$ cat config.mk
export PLATFORM = asap7
export DESIGN_NAME = n2t_pc_sequencer
export DESIGN_NICKNAME = d
export VERILOG_FILES = /design/src/rtl/n2t_pkg.sv /design/src/rtl/n2t_jump_eval.sv /design/src/rtl/n2t_pc_sequencer.sv
export SDC_FILE = /design/constraint.sdc
export NUM_CORES = 1
export LEC_CHECK = 0
export BUFFER_PORTS_ARGS = -buffer_cell BUFx4_ASAP7_75t_R
export CAP_MARGIN = 20
export CELL_PAD_IN_SITES_DETAIL_PLACEMENT = 1
export CELL_PAD_IN_SITES_GLOBAL_PLACEMENT = 1
export CORE_MARGIN = 1
export CORE_UTILIZATION = 42
export CORNER = TC
export DETAILED_ROUTE_END_ITERATION = 8
export GPL_TIMING_DRIVEN = 0
export PLACE_DENSITY_LB_ADDON = 0.1
export RECOVER_POWER = 50
export SLEW_MARGIN = 20
export SYNTH_ARGS = -nofsm -noshare
export SYNTH_HDL_FRONTEND = slang
export SYNTH_SLANG_ARGS = --single-unit
$ cat constraint.sdc
# times in ps, capacitances in fF
create_clock -name clk -period 655 [get_ports clk]
set_input_delay 65.5 -clock clk [delete_from_list [all_inputs] [get_ports clk]]
set_output_delay 65.5 -clock clk [all_outputs]
set_load 0.5 [all_outputs]
$ cat src/rtl/n2t_pkg.sv
// Shared definitions for the n2t fetch/execute sequencer: FSM states and
// Hack instruction field positions.
package n2t_pkg;

    typedef enum logic [2:0] {
        ST_RST   = 3'd0,
        ST_IDLE  = 3'd1,
        ST_FETCH = 3'd2,
        ST_EXEC  = 3'd3,
        ST_HALT  = 3'd4,
        ST_FAULT = 3'd5
    } seq_state_t;

    localparam int         C_MARK_MSB = 15;
    localparam int         C_MARK_LSB = 13;
    localparam int         JMP_MSB    = 2;
    localparam int         JMP_LSB    = 0;
    localparam logic [2:0] C_MARK     = 3'b111;
    localparam logic [2:0] JMP_ALWAYS = 3'b111;

endpackage

$ cat src/rtl/n2t_jump_eval.sv
// Combinational Hack jump decision from an instruction word and the ALU flags.
// A-instructions never jump.
module n2t_jump_eval
    import n2t_pkg::*;
#(
    parameter int WIDTH = 16
) (
    input  logic [WIDTH-1:0] instr,
    input  logic             zr,
    input  logic             ng,
    output logic             take
);

    logic       is_c;
    logic [2:0] jmp;
    logic       unused_bits;

    always_comb begin
        is_c        = (instr[C_MARK_MSB:C_MARK_LSB] == C_MARK);
        jmp         = instr[JMP_MSB:JMP_LSB];
        take        = is_c & ((jmp[2] & ng) | (jmp[1] & zr) | (jmp[0] & ~ng & ~zr));
        unused_bits = ^instr;
    end

endmodule

$ cat src/rtl/n2t_pc_sequencer.sv
// Fetch/execute controller driving the Hack PC reset/load/inc controls.
// Optional retired-instruction counter: define N2T_SEQ_RETIRE_CNT_EN.
//
// state    | meaning
// ---------+-----------------------------------------------------------
// ST_RST   | one-cycle pc_reset pulse after reset release
// ST_IDLE  | waiting for run
// ST_FETCH | rom_req high, waiting for rom_ready (timeout guarded)
// ST_EXEC  | one-cycle commit strobe with pc_load or pc_inc
// ST_HALT  | jump-to-self seen, sticky until reset
// ST_FAULT | fetch timeout, sticky until reset
module n2t_pc_sequencer
    import n2t_pkg::*;
#(
    parameter int WIDTH          = 16,
    parameter int TIMEOUT_CYCLES = 255
) (
    input  logic             clk,
    input  logic             reset_n,
    input  logic             run,
    input  logic             rom_ready,
    input  logic [WIDTH-1:0] rom_data,
    input  logic             zr,
    input  logic             ng,
    input  logic [WIDTH-1:0] pc_cur,
    input  logic [WIDTH-1:0] a_reg,
    output logic             rom_req,
    output logic [WIDTH-1:0] instr,
    output logic             pc_reset,
    output logic             pc_load,
    output logic             pc_inc,
    output logic             exec_en,
    output logic             halted,
    output logic             fault
`ifdef N2T_SEQ_RETIRE_CNT_EN
    ,
    output logic [31:0]      retired
`endif
);

    localparam int            CW      = (TIMEOUT_CYCLES > 1) ? $clog2(TIMEOUT_CYCLES) : 1;
    localparam logic [CW-1:0] TC_LAST = CW'(TIMEOUT_CYCLES - 1);

    seq_state_t    state;
    logic [CW-1:0] wait_cnt;
    logic          halt_pend;
    logic          take;
    logic          halt_hit;

    // Decision is made on the word arriving from ROM so that the PC controls
    // are already registered when EXEC begins.
    n2t_jump_eval #(.WIDTH(WIDTH)) u_jump_eval (
        .instr (rom_data),
        .zr    (zr),
        .ng    (ng),
        .take  (take)
    );

    always_comb begin
        halt_hit = take && (rom_data[JMP_MSB:JMP_LSB] == JMP_ALWAYS) && (a_reg == pc_cur);
    end

    always_ff @(posedge clk or negedge reset_n) begin
        if (!reset_n) begin
            state     <= ST_RST;
            wait_cnt  <= '0;
            halt_pend <= 1'b0;
            instr     <= '0;
            rom_req   <= 1'b0;
            pc_reset  <= 1'b0;
            pc_load   <= 1'b0;
            pc_inc    <= 1'b0;
            exec_en   <= 1'b0;
            halted    <= 1'b0;
            fault     <= 1'b0;
        end else begin
            rom_req  <= 1'b0;
            pc_reset <= 1'b0;
            pc_load  <= 1'b0;
            pc_inc   <= 1'b0;
            exec_en  <= 1'b0;
            case (state)
                ST_RST: begin
                    // pc_reset doubles as the "pulse already issued" marker
                    if (!pc_reset) begin
                        pc_reset <= 1'b1;
                    end else begin
                        state <= ST_IDLE;
                    end
                end
                ST_IDLE: begin
                    if (run) begin
                        state    <= ST_FETCH;
                        rom_req  <= 1'b1;
                        wait_cnt <= '0;
                    end
                end
                ST_FETCH: begin
                    if (rom_ready) begin
                        state     <= ST_EXEC;
                        instr     <= rom_data;
                        exec_en   <= 1'b1;
                        pc_load   <= take;
                        pc_inc    <= ~take;
                        halt_pend <= halt_hit;
                    end else if ((TIMEOUT_CYCLES != 0) && (wait_cnt == TC_LAST)) begin
                        state <= ST_FAULT;
                        fault <= 1'b1;
                    end else begin
                        rom_req  <= 1'b1;
                        wait_cnt <= wait_cnt + CW'(1);
                    end
                end
                ST_EXEC: begin
                    if (halt_pend) begin
                        state  <= ST_HALT;
                        halted <= 1'b1;
                    end else if (run) begin
                        state    <= ST_FETCH;
                        rom_req  <= 1'b1;
                        wait_cnt <= '0;
                    end else begin
                        state <= ST_IDLE;
                    end
                end
                ST_HALT:  state <= ST_HALT;
                ST_FAULT: state <= ST_FAULT;
                default:  state <= ST_RST;
            endcase
        end
    end

`ifdef N2T_SEQ_RETIRE_CNT_EN
    always_ff @(posedge clk or negedge reset_n) begin
        if (!reset_n) begin
            retired <= '0;
        end else if ((state == ST_EXEC) && (retired != 32'hFFFF_FFFF)) begin
            retired <= retired + 32'd1;
        end
    end
`endif

endmodule

**Word level (Yosys, flattened, before mapping)**

Cells that the tools add are included.
W data, S select, Z words.

- Register bits after elaboration: 35
- Input bits: 54
- Output and inout port bits: 23
- Logic and storage cells: 72

- Add/sub/neg operators: 1
- Equal/unequal tests: 15
- Multiplexer cells: 25
- Bitwise operators: 11
- Reduce and logical (&&, ||, !) cells: 9

Operator list:

| cell | number |
|---|---|
| $mux W8 | 4 |
| $pmux W8 S3 | 1 |
| $pmux W3 S6 | 1 |
| $eq A16 B16 Y1 | 1 |
| $mux W3 | 5 |
| $eq A3 B3 Y1 const B | 4 |
| $mux W1 | 12 |
| $ne A2 B2 Y1 const B | 5 |
| $add A8 B1 Y8 const B | 1 |
| $eq A8 B8 Y1 const B | 1 |
| $eq A3 B2 Y1 const B | 2 |
| $reduce_and A3 Y1 | 2 |
| $and A1 B1 Y1 | 5 |
| $not A1 Y1 | 4 |
| $reduce_and A2 Y1 | 2 |
| $reduce_and A4 Y1 | 1 |
| $eq A3 B1 Y1 const B | 1 |
| $logic_not A3 Y1 | 1 |
| $ne A3 B3 Y1 const B | 1 |
| $pmux W1 S3 | 1 |
| $reduce_bool A3 Y1 | 1 |
| $logic_and A1 B1 Y1 | 2 |
| $mux W2 | 1 |
| $or A1 B1 Y1 | 2 |

**Logic depth before layout (Yosys ltp)**

Gate-level depths: netlist of run 1.

- Depth after elaboration: 8
- Depth in mapped cells: 7

**By module**

Synthesis of run 1 repeated with hierarchy kept, for this count alone.

- Cells, all modules: 200
- Area total of the unflattened synthesis: 28.489 um^2

Modules (own cells, without submodules):

| module | instances | cells an instance | area an instance (um^2) | seq. area each (um^2) |
|---|---|---|---|---|
| n2t_pc_sequencer | 1 | 196 | 28.052 | 13.268 |
| n2t_jump_eval | 1 | 4 | 0.437 | 0.000 |

**Worst setup path before layout of run 1**

OpenSTA, ideal clock, no wires.

- Path type: reg2reg
- From: reg wait_cnt[3]
- To: reg wait_cnt[0]
- Setup time: 18.8 ps
- Arrival time: 275.6 ps
- Data required time: 636.2 ps
- Slack: 360.6 ps
- Stages on the path, launching flop included: 8
- Buffers on the path: 2
- Clock period less this slack: 294.4 ps
- Cells stage by stage: DFFASRHQNx1 OR4x1 OR5x1 BUFx3 AO22x2 BUFx6f XNOR2x2 AND2x2

- Word-level cells in the longest chain between the ends: 3

Ends and longest elaborated chain:

| what | line | text |
|---|---|---|
| start: declaration | n2t_pc_sequencer.sv:45 | `logic [CW-1:0] wait_cnt;` |
| start signal: assignment | n2t_pc_sequencer.sv:111 | `wait_cnt <= wait_cnt + CW'(1);` |
| $eq A8 B8 Y1 | n2t_pc_sequencer.sv:106 | `end else if ((TIMEOUT_CYCLES != 0) && (wait_cnt == TC_LAST)) begin` |
| $ne A2 B2 Y1 (no line) | n/a |  |
| $reduce_and A4 Y1 (no line) | n/a |  |

Every way passes these cells.
A chain may end at the register's enable or synchronous reset.

**Final worst setup path of run 1**

Same ends and word-level chain as after synthesis.

==> results of run 1 <==
cell usage after synthesis, types with 3 or more instances:
master,count,area (um^2)
AND3x1_ASAP7_75t_R,6,0.5249
AND5x1_ASAP7_75t_R,3,0.3499
AO22x1_ASAP7_75t_R,3,0.3937
XNOR2x2_ASAP7_75t_R,17,2.726
NOR2x1_ASAP7_75t_R,19,1.662
OR4x1_ASAP7_75t_R,4,0.4082
AND4x1_ASAP7_75t_R,6,0.6124
AO21x1_ASAP7_75t_R,23,2.012
OA211x2_ASAP7_75t_R,6,0.6998
BUFx2_ASAP7_75t_R,6,0.4374
OAI21x1_ASAP7_75t_R,3,0.3499
AND2x2_ASAP7_75t_R,8,0.6998
OR5x1_ASAP7_75t_R,3,0.3499
DFFASRHQNx1_ASAP7_75t_R,35,13.27
NAND2x1_ASAP7_75t_R,5,0.4374
INVx1_ASAP7_75t_R,37,1.618
cell usage in the layout, fill, tap and decap left out, types with 2 or more instances in the layout:
cell	count
AND5x1_ASAP7_75t_R	3
AO22x1_ASAP7_75t_R	3
BUFx4_ASAP7_75t_R	75
OR4x1_ASAP7_75t_R	4
BUFx2_ASAP7_75t_R	13
AND4x1_ASAP7_75t_R	6
OA21x2_ASAP7_75t_R	2
NAND2x1_ASAP7_75t_R	5
NOR2x1_ASAP7_75t_R	19
OAI21x1_ASAP7_75t_R	3
AO21x1_ASAP7_75t_R	23
DFFASRHQNx1_ASAP7_75t_R	35
TIEHIx1_ASAP7_75t_R	35
OA211x2_ASAP7_75t_R	6
AND2x2_ASAP7_75t_R	8
OR5x1_ASAP7_75t_R	3
INVx1_ASAP7_75t_R	37
INVx3_ASAP7_75t_R	2
XNOR2x2_ASAP7_75t_R	17
AND3x1_ASAP7_75t_R	6
logic make-up (layout without fill, tap and decap cells):
group / Yosys count / after routing
AOI/OAI and AO/OA: 40 / 40
other: 1 / 35
xor gates and xnor gates: 18 / 18
buffers and inverters: 46 / 130
DFF: 35 / 35
and+or+nand+nor: 58 / 58
critical path: cells and delay by family, from the launching register on:
family | cells | cell delay [ps]
and+or+nand+nor | 3 | 116
DFF | 1 | 81
buffers and inverters | 2 | 44
AOI/OAI and AO/OA | 1 | 29
xor gates and xnor gates | 1 | 27
layer usage:
metal  wire length, um  global-route usage  up-vias
M1                   -                   -      848
M2                 211              0.1502     1145
M3                 285              0.1483      112
M4                  71             0.04839       46
M5                  47             0.03359        0
M6                   0                   0        0
M7                   0                   0        -
power by group through the flow:
stage	Combinational [mW]	Clock, mW	Sequential (mW)
after CTS	0.139	0.0338	0.108
after detailed placement	0.139	0	0.109
after global routing	0.145	0.0354	0.109
final	0.138	0.0330	0.107
after global placement	0.136	0	0.109
after floorplan	0.0883	0	0.107
layout make-up:
class	count	area (um^2)	share of cell area
Tie cell	35	1.531	0.03856
Multi-Input combinational cell	116	12.47	0.3140
Clock inverter	3	0.2333	0.005876
Sequential cell	35	13.27	0.3342
Clock buffer	5	0.3645	0.009181
Timing Repair Buffer	76	7.727	0.1946
Buffer	9	0.7436	0.01873
Inverter	37	1.618	0.04076
Tap cell	60	1.750	0.04407
stage by stage:
step	instance area, um^2	cells
6_report	39.70	376
5_1_grt	39.70	376
4_1_cts	39.75	376
3_5_place_dp	39.15	368
3_3_place_gp	39.15	368
2_1_floorplan	29.64	232
worst max-delay path by stage:
stage,slack (ps),from,cells past startpoint,endpoint
detailed placement,349,wait_cnt[3],7,wait_cnt[0]
finish,342,wait_cnt[3],7,wait_cnt[0]
floorplan,361,wait_cnt[3],7,wait_cnt[0]
global placement,350,wait_cnt[3],7,wait_cnt[0]
CTS,344,wait_cnt[3],7,wait_cnt[0]
global route,338,wait_cnt[3],7,wait_cnt[0]
==> tab_implementation.tex, run 1 <==
\begin{tabular}{lr}
\hline
Metric & Value \\
\hline
\multicolumn{2}{l}{\textbf{Synthesis}} \\
Sequential element share of the synthesized area & 0.4713 \\
Top flip-flop cell by instance count after synthesis & DFFASRHQNx1\_ASAP7\_75t\_R \\
Mean cell area of the mapped netlist & 0.1422 um\^{}2 \\
Count of warnings emitted by yosys & 1 \\
Post-synthesis share of cell area spent on and, or, nand and nor gates & 0.1937 \\
Xor/xnor share of the synthesized area & 0.1025 \\
Async set-or-reset flop fraction in the synthesized netlist & 1.000 \\
Main combinational cell family by area after synthesis & simple AND/OR/NAND/NOR gates \\
Cells after synthesis & 198 \\
Compound-Gate Fraction of Synth Area & 0.1466 \\
Flip-flop and latch count after synthesis & 35 \\
Area share of fa/ha/maj cells after synthesis & 0 \\
Synthesized cell area & 28.15 um\^{}2 \\
Count of unique library cells instantiated by Yosys & 28 \\
\multicolumn{2}{l}{\textbf{Clock network}} \\
Clock sinks & 35 \\
CTS clock-pin slew for the worst setup and hold paths & 37 ps \\
Number of buffers added by the clock tree synthesis step & 5 \\
Buffer type at the clock tree root & BUFx2\_ASAP7\_75t\_R \\
Post-CTS Hold Fix Bufs & 0 \\
Post-CTS sizing & 0 \\
Number of levels in the clock H-tree & 2 \\
CTS tree & built \\
Insertion delay of the later-clocked pin in the worst-skew pair & 53 ps \\
Number of setup buffers added after CTS & 0 \\
Maximum clock path buffer count & 2 \\
\multicolumn{2}{l}{\textbf{Layout}} \\
Area growth syn-to-layout & 41.01\% \\
Max reg flops & 16 \\
Antenna Cells & 0 \\
Post-layout util & 0.6011 \\
Largest registers ranked by flip-flop count & instr x16, wait\_cnt x8, state x3 \\
Register containing the most flip-flops in the final layout & instr \\
Count of filler cells inserted in the layout & 502 \\
Share of final-layout standard cells stronger than drive strength 1 & 0.4177 \\
Final-stage net count & 369 \\
\multicolumn{2}{l}{\textbf{STA}} \\
Setup violation total in the final timing report & 0 \\
Tightest hold margin & 32.54 ps \\
Setup TNS Final & 0 ps \\
Period utilisation layout & 0.4774 \\
Max-slew headroom & 0.5187 \\
Setup Skew & 5.033 ps \\
RSZ-0062 raised after global routing & no \\
Final Max Slew Viols & 0 \\
Shortest period the worst path allows & 312.7 ps \\
Worst-case setup margin in the final layout & 342.3 ps \\
Slew of the pin with the lowest slew margin & 154.0 ps \\
Hold Vio Cnt, Final & 0 \\
Fmax achieved & 3198 MHz \\
\multicolumn{2}{l}{\textbf{Power and ir drop}} \\
Power Total & 0.2780 mW \\
Leakage dissipation & 28.77 nW \\
Switching portion of total power & 0.3484 \\
Clock network fraction of total power & 0.119 \\
Combinational power share & 0.495 \\
Sequential fraction of design power & 0.386 \\
Internal Pwr Total & 0.1811 mW \\
Power dissipated by switching net loads & 0.09684 mW \\
Power density over cell area & 7001 nW/um\^{}2 \\
Worst ir drop on vdd & 1612 uV \\
\multicolumn{2}{l}{\textbf{Floorplan}} \\
I/O pin count & 77 \\
Core ar. & 66.05 um\^{}2 \\
Standard-cell row count & 30 \\
Overall die height & 10.19 um \\
Die area & 103.8 um\^{}2 \\
Initial standard-cell utilization of the core & 0.4263 \\
Overall die width & 10.19 um \\
\multicolumn{2}{l}{\textbf{GRT}} \\
Wire length of the first global-routing pass & 1004 um \\
Largest net degree at the start of global routing & 36 \\
Number of global-route vias before repair & 2256 \\
Final global-route overflow total & 0 \\
Total GRT Usage & 0.07704 \\
\multicolumn{2}{l}{\textbf{Drt}} \\
Detailed Routing Iterations Pass 1 & 3 \\
Routed len/inst & 1.638 um \\
Via count & 2151 \\
Iteration-0 DRC Markers & 36 \\
Antenna Violating Nets Remaining & 0 \\
Average via count per standard cell & 5.721 \\
DRC violation count after routing & 0 \\
Total wirelength of the detailed-routed design & 616 um \\
\multicolumn{2}{l}{\textbf{Placed design}} \\
Port Buffers & 76 \\
Worst-case setup slack after placement & 349.4 ps \\
HPWL after DPL & 502.3 um \\
Routability congestion estimate from global placement & 0.5286 \\
\multicolumn{2}{l}{\textbf{Worst setup path}} \\
Critical Path Sink Type & flip-flop \\
Cells along the critical path & OR4x1 > OR5x1 > BUFx3 > AO22x2 > BUFx6f > XNOR2x2 > AND2x2 \\
Worst Path Arrival & 351 ps \\
Critical R2R Capture & wait\_cnt[0] \\
WP data required & 693 ps \\
Internal reg-to-reg setup slack & 342 ps \\
Critical-path cell with the highest stage delay & DFFASRHQNx1\_ASAP7\_75t\_R \\
Logic depth of the worst register-to-register path & 7 \\
Setup Crit Path Kind & flip-flop to flip-flop \\
Reg2Reg Launch Point & wait\_cnt[3] \\
Slowest stage delay, CP & 81 ps \\
Maximum fanout encountered on the critical timing path & 7 \\
Critical Path Start Type & flip-flop \\
\multicolumn{2}{l}{\textbf{Job}} \\
Max-cap check violation count & 0 \\
\multicolumn{2}{l}{\textbf{Worst hold path}} \\
Worst Hold Class & input port to flip-flop \\
Endpoint of the worst hold path & instr[11] \\
Worst Hold Path Cells & 2 \\
Min-delay src & rom\_data[11] \\
\multicolumn{2}{l}{\textbf{Status}} \\
Run status & complete, no violations \\
\hline
\end{tabular}
Note: power is estimated with default switching activity, not from simulation.
==> run 2, diff against run 1 <==
--- a/config.mk
+++ b/config.mk
@@ -10,7 +10,7 @@
 export CELL_PAD_IN_SITES_DETAIL_PLACEMENT = 1
 export CELL_PAD_IN_SITES_GLOBAL_PLACEMENT = 1
 export CORE_MARGIN = 1
-export CORE_UTILIZATION = 42
+export CORE_UTILIZATION = 36
 export CORNER = TC
 export DETAILED_ROUTE_END_ITERATION = 8
 export GPL_TIMING_DRIVEN = 0
==> constraint.sdc (replaced) <==
# times in ps, capacitances in fF
create_clock -name clk -period 270 [get_ports clk]
set_input_delay 27 -clock clk [delete_from_list [all_inputs] [get_ports clk]]
set_output_delay 27 -clock clk [all_outputs]
set_load 0.5 [all_outputs]
==> tab_implementation.tex, run 2 (same netlist as run 1, synthesis figures left out) <==
\begin{tabular}{lr}
\hline
Metric & Value \\
\hline
\multicolumn{2}{l}{\textbf{Clock network}} \\
Clock sinks & 35 (unchanged) \\
Number of buffers added by the clock tree synthesis step & 5 (unchanged) \\
Insertion delay of the later-clocked pin in the worst-skew pair & 51 ps (-2 ps) \\
CTS clock-pin slew for the worst setup and hold paths & 32 ps (-5 ps) \\
Maximum clock path buffer count & 2 (unchanged) \\
Buffer type at the clock tree root & BUFx2\_ASAP7\_75t\_R \\
Number of levels in the clock H-tree & 2 (unchanged) \\
CTS tree & built \\
\multicolumn{2}{l}{\textbf{GRT}} \\
Largest net degree at the start of global routing & 36 (unchanged) \\
Final global-route overflow total & 0 (unchanged) \\
Wire length of the first global-routing pass & 1084 um (+8.0\%) \\
Number of global-route vias before repair & 2339 (+3.7\%) \\
Total GRT Usage & 0.06989 (-0.007148) \\
\multicolumn{2}{l}{\textbf{Status}} \\
Run status & finished, violations left \\
Violated checks & negative setup slack \\
\multicolumn{2}{l}{\textbf{Power and ir drop}} \\
Internal Pwr Total & 0.4655 mW (+160\%) \\
Sequential fraction of design power & 0.375 (-0.011) \\
Power Total & 0.6923 mW (+150\%) \\
Power density over cell area & 16420 nW/um\^{}2 (+130\%) \\
Power dissipated by switching net loads & 0.2267 mW (+130\%) \\
Switching portion of total power & 0.3275 (-0.02087) \\
Leakage dissipation & 32.47 nW (+13\%) \\
Worst ir drop on vdd & 3735 uV (+130\%) \\
Combinational power share & 0.487 (-0.008) \\
Clock network fraction of total power & 0.138 (+0.019) \\
\multicolumn{2}{l}{\textbf{Worst setup path}} \\
Setup Crit Path Kind & flip-flop to flip-flop \\
WP data required & 306 ps (-388 ps) \\
Maximum fanout encountered on the critical timing path & 4 (-3) \\
Worst Path Arrival & 319 ps (-32 ps) \\
Critical R2R Capture & wait\_cnt[7] \\
Reg2Reg Launch Point & wait\_cnt[3] \\
Critical Path Sink Type & flip-flop \\
Critical path startpoint & wait\_cnt[3] \\
Logic depth of the worst register-to-register path & 7 (unchanged) \\
Critical Path Sink & wait\_cnt[7] \\
Critical Path Start Type & flip-flop \\
Internal reg-to-reg setup slack & -14 ps (-356 ps) \\
\multicolumn{2}{l}{\textbf{Drt}} \\
Iteration-0 DRC Markers & 34 (-5.6\%) \\
Routed len/inst & 1.589 um (-3.0\%) \\
Detailed Routing Iterations Pass 1 & 4 (+1) \\
Average via count per standard cell & 5.534 (-3.3\%) \\
Via count & 2247 (+4.5\%) \\
Total wirelength of the detailed-routed design & 645 um (+4.7\%) \\
DRC violation count after routing & 0 (unchanged) \\
Antenna Violating Nets Remaining & 0 (unchanged) \\
\multicolumn{2}{l}{\textbf{Floorplan}} \\
Initial standard-cell utilization of the core & 0.3702 (-0.05606) \\
Overall die width & 10.84 um (+6.4\%) \\
Standard-cell row count & 32 (+6.7\%) \\
I/O pin count & 77 (unchanged) \\
Die area & 117.6 um\^{}2 (+13\%) \\
Core ar. & 76.05 um\^{}2 (+15\%) \\
Overall die height & 10.84 um (+6.4\%) \\
\multicolumn{2}{l}{\textbf{STA}} \\
Shortest period the worst path allows & 283.6 ps (-29.10 ps) \\
Max-slew headroom & 0.4887 (-0.03002) \\
Period utilisation layout & 1.050 (+0.5729) \\
Final Max Slew Viols & 0 (unchanged) \\
Setup Skew & 5.114 ps (+0.08069 ps) \\
Slew of the pin with the lowest slew margin & 163.6 ps (+9.606 ps) \\
Fmax achieved & 3527 MHz (+10\%) \\
Hold Vio Cnt, Final & 0 (unchanged) \\
RSZ-0062 raised after global routing & yes \\
Setup violation total in the final timing report & 7 (+7) \\
Worst-case setup margin in the final layout & -13.57 ps (-355.9 ps) \\
\multicolumn{2}{l}{\textbf{Layout}} \\
Final-stage net count & 396 (+7.3\%) \\
Area growth syn-to-layout & 49.77\% \\
Count of filler cells inserted in the layout & 588 (+17\%) \\
Share of final-layout standard cells stronger than drive strength 1 & 0.4678 (+0.05011) \\
Largest registers ranked by flip-flop count & instr x16, wait\_cnt x8, state x3 \\
Antenna Cells & 0 (unchanged) \\
Register containing the most flip-flops in the final layout & instr \\
Most common library cell in the layout ignoring fill and taps & BUFx4\_ASAP7\_75t\_R \\
Most frequent cells in the layout & BUFx4\_ASAP7\_75t\_R, INVx1\_ASAP7\_75t\_R, DFFASRHQNx1\_ASAP7\_75t\_R, TIEHIx1\_ASAP7\_75t\_R, BUFx2\_ASAP7\_75t\_R \\
Max reg flops & 16 (unchanged) \\
\multicolumn{2}{l}{\textbf{Worst hold path}} \\
Worst Hold Class & input port to flip-flop \\
\multicolumn{2}{l}{\textbf{Placed design}} \\
Port Buffers & 76 (unchanged) \\
HPWL after DPL & 496.2 um (-1.2\%) \\
Routability congestion estimate from global placement & 0.5373 (+1.6\%) \\
Worst-case setup slack after placement & -34.15 ps (-383.6 ps) \\
\multicolumn{2}{l}{\textbf{Job}} \\
Max-cap check violation count & 0 (unchanged) \\
\hline
\end{tabular}
==> run 2: metrics by stage <==
stage / util / area (um^2) / setup TNS [ps] / std cells / hold slack (ps)
final: 0.5544 / 42.17 / -67.97 / 406 / 16.22
after CTS: 0.5500 / 41.83 / -122.5 / 402 / 13.99
after global routing: 0.5544 / 42.17 / -130.8 / 406 / 14.05
after floorplan: - / 29.64 / -81.22 / 232 / 5.837
after global placement: 0.5163 / 39.26 / -167.1 / 372 / 46.08
after detailed placement: 0.5163 / 39.26 / -159.5 / 372 / 45.82
==> run 2: worst min path at each step <==
stage | end | cells past startpoint | startpoint
floorplan | exec_en | 0 | reset_n
global placement | halted | 1 | reset_n
detailed placement | halted | 1 | reset_n
CTS | instr[10] | 3 | rom_data[10]
global route | instr[14] | 3 | rom_data[14]
finish | instr[10] | 3 | rom_data[10]
==> run 2: power groups by stage <==
stage | clock, mW | combinational (mW) | sequential [mW]
global route | 0.101 | 0.357 | 0.265
global placement | 0 | 0.333 | 0.264
detailed placement | 0 | 0.336 | 0.265
finish | 0.0954 | 0.337 | 0.260
CTS | 0.0973 | 0.340 | 0.260
floorplan | 0 | 0.214 | 0.258
==> run 2: critical path, cell delays in order (launching register included) <==
cell,delay [ps]
DFFASRHQNx1_ASAP7_75t_R,69
OR4x1_ASAP7_75t_R,45
OR5x1_ASAP7_75t_R,46
BUFx3_ASAP7_75t_R,24
BUFx6f_ASAP7_75t_R,20
AND3x1_ASAP7_75t_R,16
XNOR2x2_ASAP7_75t_R,28
AND2x2_ASAP7_75t_R,19
==> run 2: layout make-up <==
cell class | count | area (um^2) | share of cell area
buffer | 8 | 0.6269 | 0.01487
clock buffer | 7 | 0.7436 | 0.01763
inverter | 37 | 1.633 | 0.03873
multi-input combinational | 116 | 12.52 | 0.2970
sequential | 35 | 13.27 | 0.3147
tap | 64 | 1.866 | 0.04426
tie | 35 | 1.531 | 0.03631
timing repair buffer | 104 | 9.973 | 0.2365
==> run 2: what timing repair did <==
| action | CTS | global route |
|---|---|---|
| gates resized for setup | 2 | 1 |
| pin swaps | 8 | 4 |
| hold endpoints to repair | 50 | 0 |
| hold buffers | 18 | 0 |
| endpoints found under the setup margin | 9 | 14 |
| setup buffers | 6 | 4 |
| gates cloned | 0 | 0 |
==> run 2: metal layers <==
layer	routed length (um)	GRT usage	vias to the layer above
M4	51	0.03143	34
M3	315	0.1430	109
M7	0	0	-
M1	-	-	901
M5	35	0.02743	0
M2	242	0.1401	1203
M6	0	0	0
==> run 3, diff against run 2 <==
--- a/config.mk
+++ b/config.mk
@@ -5,6 +5,7 @@
 export SDC_FILE = /design/constraint.sdc
 export NUM_CORES = 1
 export LEC_CHECK = 0
+export ABC_AREA = 1
 export BUFFER_PORTS_ARGS = -buffer_cell BUFx4_ASAP7_75t_R
 export CAP_MARGIN = 20
 export CELL_PAD_IN_SITES_DETAIL_PLACEMENT = 1
==> tab_implementation.tex, run 3 <==
\begin{tabular}{lr}
\hline
Metric & Value \\
\hline
\multicolumn{2}{l}{\textbf{STA}} \\
Slew of the pin with the lowest slew margin & 128.9 ps (-34.70 ps) \\
Shortest period the worst path allows & 261.3 ps (-22.31 ps) \\
Max-slew headroom & 0.5971 (+0.1084) \\
Setup violation total in the final timing report & 0 (-7) \\
Setup TNS Final & 0 ps (+67.97 ps) \\
Fmax achieved & 3828 MHz (+8.5\%) \\
Final Max Slew Viols & 0 (unchanged) \\
Setup Skew & 5.333 ps (+0.2191 ps) \\
Hold Vio Cnt, Final & 0 (unchanged) \\
Period utilisation layout & 0.9676 (-0.08264) \\
Tightest hold margin & 7.715 ps (-8.509 ps) \\
\multicolumn{2}{l}{\textbf{Drt}} \\
Detailed Routing Iterations Pass 1 & 3 (-1) \\
Total wirelength of the detailed-routed design & 694 um (+7.6\%) \\
Wl on M2 & 275 um (+14\%) \\
DRC violation count after routing & 0 (unchanged) \\
M4 wire len & 54 um (+5.9\%) \\
Antenna Violating Nets Remaining & 0 (unchanged) \\
Via count & 2499 (+11\%) \\
Iteration-0 DRC Markers & 54 (+59\%) \\
Routed wire length on M3 & 315 um (unchanged) \\
Routed len/inst & 1.542 um (-2.9\%) \\
Average via count per standard cell & 5.553 (+0.34\%) \\
\multicolumn{2}{l}{\textbf{Power and ir drop}} \\
Combinational power share & 0.538 (+0.051) \\
Switching portion of total power & 0.3747 (+0.04722) \\
Internal Pwr Total & 0.4205 mW (-9.7\%) \\
Power Total & 0.6726 mW (-2.8\%) \\
Sequential fraction of design power & 0.324 (-0.051) \\
Power density over cell area & 14750 nW/um\^{}2 (-10\%) \\
Leakage dissipation & 33.99 nW (+4.7\%) \\
Clock network fraction of total power & 0.138 (about the same) \\
Power dissipated by switching net loads & 0.2520 mW (+11\%) \\
Worst ir drop on vdd & 3745 uV (+0.28\%) \\
\multicolumn{2}{l}{\textbf{Clock network}} \\
Buffer type at the clock tree root & BUFx2\_ASAP7\_75t\_R \\
Maximum clock path buffer count & 2 (unchanged) \\
Number of buffers added by the clock tree synthesis step & 5 (unchanged) \\
CTS clock-pin slew for the worst setup and hold paths & 34 ps (+2 ps) \\
Number of levels in the clock H-tree & 2 (unchanged) \\
Insertion delay of the later-clocked pin in the worst-skew pair & 52 ps (about the same) \\
CTS tree & built \\
Clock sinks & 35 (unchanged) \\
\multicolumn{2}{l}{\textbf{Floorplan}} \\
Overall die width & 11.49 um (+6.0\%) \\
Standard-cell row count & 34 (+6.3\%) \\
Overall die height & 11.49 um (+6.0\%) \\
Core ar. & 86.75 um\^{}2 (+14\%) \\
Die area & 132.1 um\^{}2 (+12\%) \\
I/O pin count & 77 (unchanged) \\
Initial standard-cell utilization of the core & 0.3741 (+0.003908) \\
\multicolumn{2}{l}{\textbf{Layout}} \\
Final-stage net count & 435 (+9.8\%) \\
Share of final-layout standard cells stronger than drive strength 1 & 0.3508 (-0.1171) \\
Largest registers ranked by flip-flop count & instr x16, wait\_cnt x8, state x3 \\
Register area & 13.27 um\^{}2 (unchanged) \\
Post-layout util & 0.5257 (-0.02873) \\
Area growth syn-to-layout & 40.52\% \\
Area taken by multi-input logic gates & 16.02 um\^{}2 (+28\%) \\
Final std cells w/o fill & 450 (+11\%) \\
Most frequent cells in the layout & BUFx4\_ASAP7\_75t\_R, INVx1\_ASAP7\_75t\_R, DFFASRHQNx1\_ASAP7\_75t\_R, TIEHIx1\_ASAP7\_75t\_R, NAND2x1\_ASAP7\_75t\_R \\
Count of filler cells inserted in the layout & 675 (+15\%) \\
Most common library cell in the layout ignoring fill and taps & BUFx4\_ASAP7\_75t\_R \\
Max reg flops & 16 (unchanged) \\
Antenna Cells & 0 (unchanged) \\
Register containing the most flip-flops in the final layout & instr \\
\multicolumn{2}{l}{\textbf{GRT}} \\
Number of global-route vias before repair & 2582 (+10\%) \\
Final global-route overflow total & 0 (unchanged) \\
Largest net degree at the start of global routing & 28 (-22\%) \\
Total GRT Usage & 0.06703 (-0.002861) \\
Wire length of the first global-routing pass & 1150 um (+6.1\%) \\
\multicolumn{2}{l}{\textbf{Synthesis}} \\
Area leader, netlist & DFFASRHQNx1\_ASAP7\_75t\_R \\
Top flip-flop cell by instance count after synthesis & DFFASRHQNx1\_ASAP7\_75t\_R \\
Count of warnings emitted by yosys & 1 (unchanged) \\
Cells after synthesis & 250 (+26\%) \\
Leading post-synthesis cells by instance count & INVx1\_ASAP7\_75t\_R, DFFASRHQNx1\_ASAP7\_75t\_R, NAND2x1\_ASAP7\_75t\_R \\
Flip-flop and latch count after synthesis & 35 (unchanged) \\
Sequential element share of the synthesized area & 0.4088 (-0.06245) \\
Fraction of post-synthesis cell area in the top cell type by area & 0.4088 (-0.06245) \\
Mean cell area of the mapped netlist & 0.1298 um\^{}2 (-8.7\%) \\
Count of unique library cells instantiated by Yosys & 29 (+3.6\%) \\
Async set-or-reset flop fraction in the synthesized netlist & 1.000 (unchanged) \\
Largest cells by area after synthesis & DFFASRHQNx1\_ASAP7\_75t\_R, INVx1\_ASAP7\_75t\_R, NAND2x1\_ASAP7\_75t\_R \\
Synthesized cell area & 32.46 um\^{}2 (+15\%) \\
Cell with the most instances after synthesis & INVx1\_ASAP7\_75t\_R \\
\multicolumn{2}{l}{\textbf{Job}} \\
Max-cap check violation count & 0 (unchanged) \\
\multicolumn{2}{l}{\textbf{Status}} \\
Run status & complete, no violations \\
\multicolumn{2}{l}{\textbf{Worst setup path}} \\
Maximum fanout encountered on the critical timing path & 10 (+6) \\
Setup Crit Path Kind & flip-flop to flip-flop \\
Worst Path Arrival & 295 ps (-24 ps) \\
WP data required & 303 ps (-2 ps) \\
Critical Path Sink Type & flip-flop \\
Critical Path Start Type & flip-flop \\
\multicolumn{2}{l}{\textbf{Placed design}} \\
Placed cell count & 427 (+15\%) \\
HPWL after DPL & 554.9 um (+12\%) \\
Port Buffers & 75 (-1.3\%) \\
Routability congestion estimate from global placement & 0.5431 (+1.1\%) \\
\multicolumn{2}{l}{\textbf{Worst hold path}} \\
Worst Hold Class & input port to flip-flop \\
\hline
\end{tabular}
==> run 3: cell count changes after synthesis, sizes merged, moves of 4 or more <==
cell	previous run	this run
AND2	8	4
AND3	6	22
XNOR2	17	0
AO21	23	19
OR4	5	1
XOR2	1	6
NAND2	5	30
NAND3	0	5
OA211	6	0
AOI21	0	6
OAI21	3	14
NOR3	0	5
INV	37	56
==> run 3: layout make-up <==
class | instances | area share
Clock buffer | 8 | 0.01566
Sequential cell | 35 | 0.2909
Tap cell | 68 | 0.04348
Buffer | 8 | 0.01566
Tie cell | 35 | 0.03357
Inverter | 56 | 0.05467
Timing Repair Buffer | 90 | 0.1947
Multi-Input combinational cell | 150 | 0.3513
==> run 3: worst paths after layout <==
check	slack (ps)	to	from	depth (start not counted)
min in group asynchronous	20	wait_cnt[2]	reset_n	3
min reg2reg	55	halted	halted	1
min	8	state[0]	run	3
max in group asynchronous	173	halt_pend	reset_n	4
max	9	wait_cnt[1]	state[1]	7
max reg2reg	9	wait_cnt[1]	state[1]	7
==> run 3: timing repair <==
action | in CTS | in global routing
endpoints found under the setup margin | 9 | 9
resized for setup | 0 | 2
hold buffers | 3 | 0
endpoints found under the hold margin | 35 | 0
setup buffers | 7 | 5
pin swaps | 0 | 1
==> run 3: layer usage <==
| layer | global-route usage | vias to the layer above | part of all wire |
|---|---|---|---|
| M1 | - | 1017 | - |
| M2 | 0.1433 | 1314 | 0.40 |
| M3 | 0.1276 | 126 | 0.45 |
| M4 | 0.02855 | 42 | 0.078 |
| M5 | 0.03141 | 0 | 0.069 |
| M6 | 0 | 0 | 0 |
| M7 | 0 | - | 0 |
==> run 3: cell families (layout without fill, tap and decap cells) <==
logic type | count (synthesis) | after routing | synth area share
other | 1 | 35 | 0.001348
buffers and inverters | 64 | 162 | 0.09838
AO/OA/AOI/OAI | 53 | 53 | 0.1788
AND/OR/NAND/NOR | 91 | 91 | 0.2830
XOR/XNOR | 6 | 6 | 0.02965
flip-flops | 35 | 35 | 0.4088
==> run 3: critical path: stages (launching register included) <==
cell	delay, ps
DFFASRHQNx1_ASAP7_75t_R	78
NOR2x1_ASAP7_75t_R	30
NAND2x2_ASAP7_75t_R	24
NOR2x2_ASAP7_75t_R	18
AOI21x1_ASAP7_75t_R	30
NAND2x2_ASAP7_75t_R	15
BUFx6f_ASAP7_75t_R	27
OAI21x1_ASAP7_75t_R	15
==> run 3: metrics by stage <==
stage          cell area [um^2]  setup slack (ps)
4_1_cts                   45.14             1.104
5_1_grt                   45.61            -2.771
3_3_place_gp              43.59            -14.28
6_report                  45.61             8.748
2_1_floorplan             33.96             2.391
3_5_place_dp              43.59            -15.93
==> run 3: power groups by stage <==
stage                     clock, mW  sequential (mW)  combinational (mW)
after floorplan                   0            0.224               0.215
after global placement            0            0.227               0.324
after detailed placement          0            0.227               0.326
after CTS                    0.0946            0.219               0.348
after global routing         0.0986            0.221               0.382
final                        0.0926            0.218               0.362
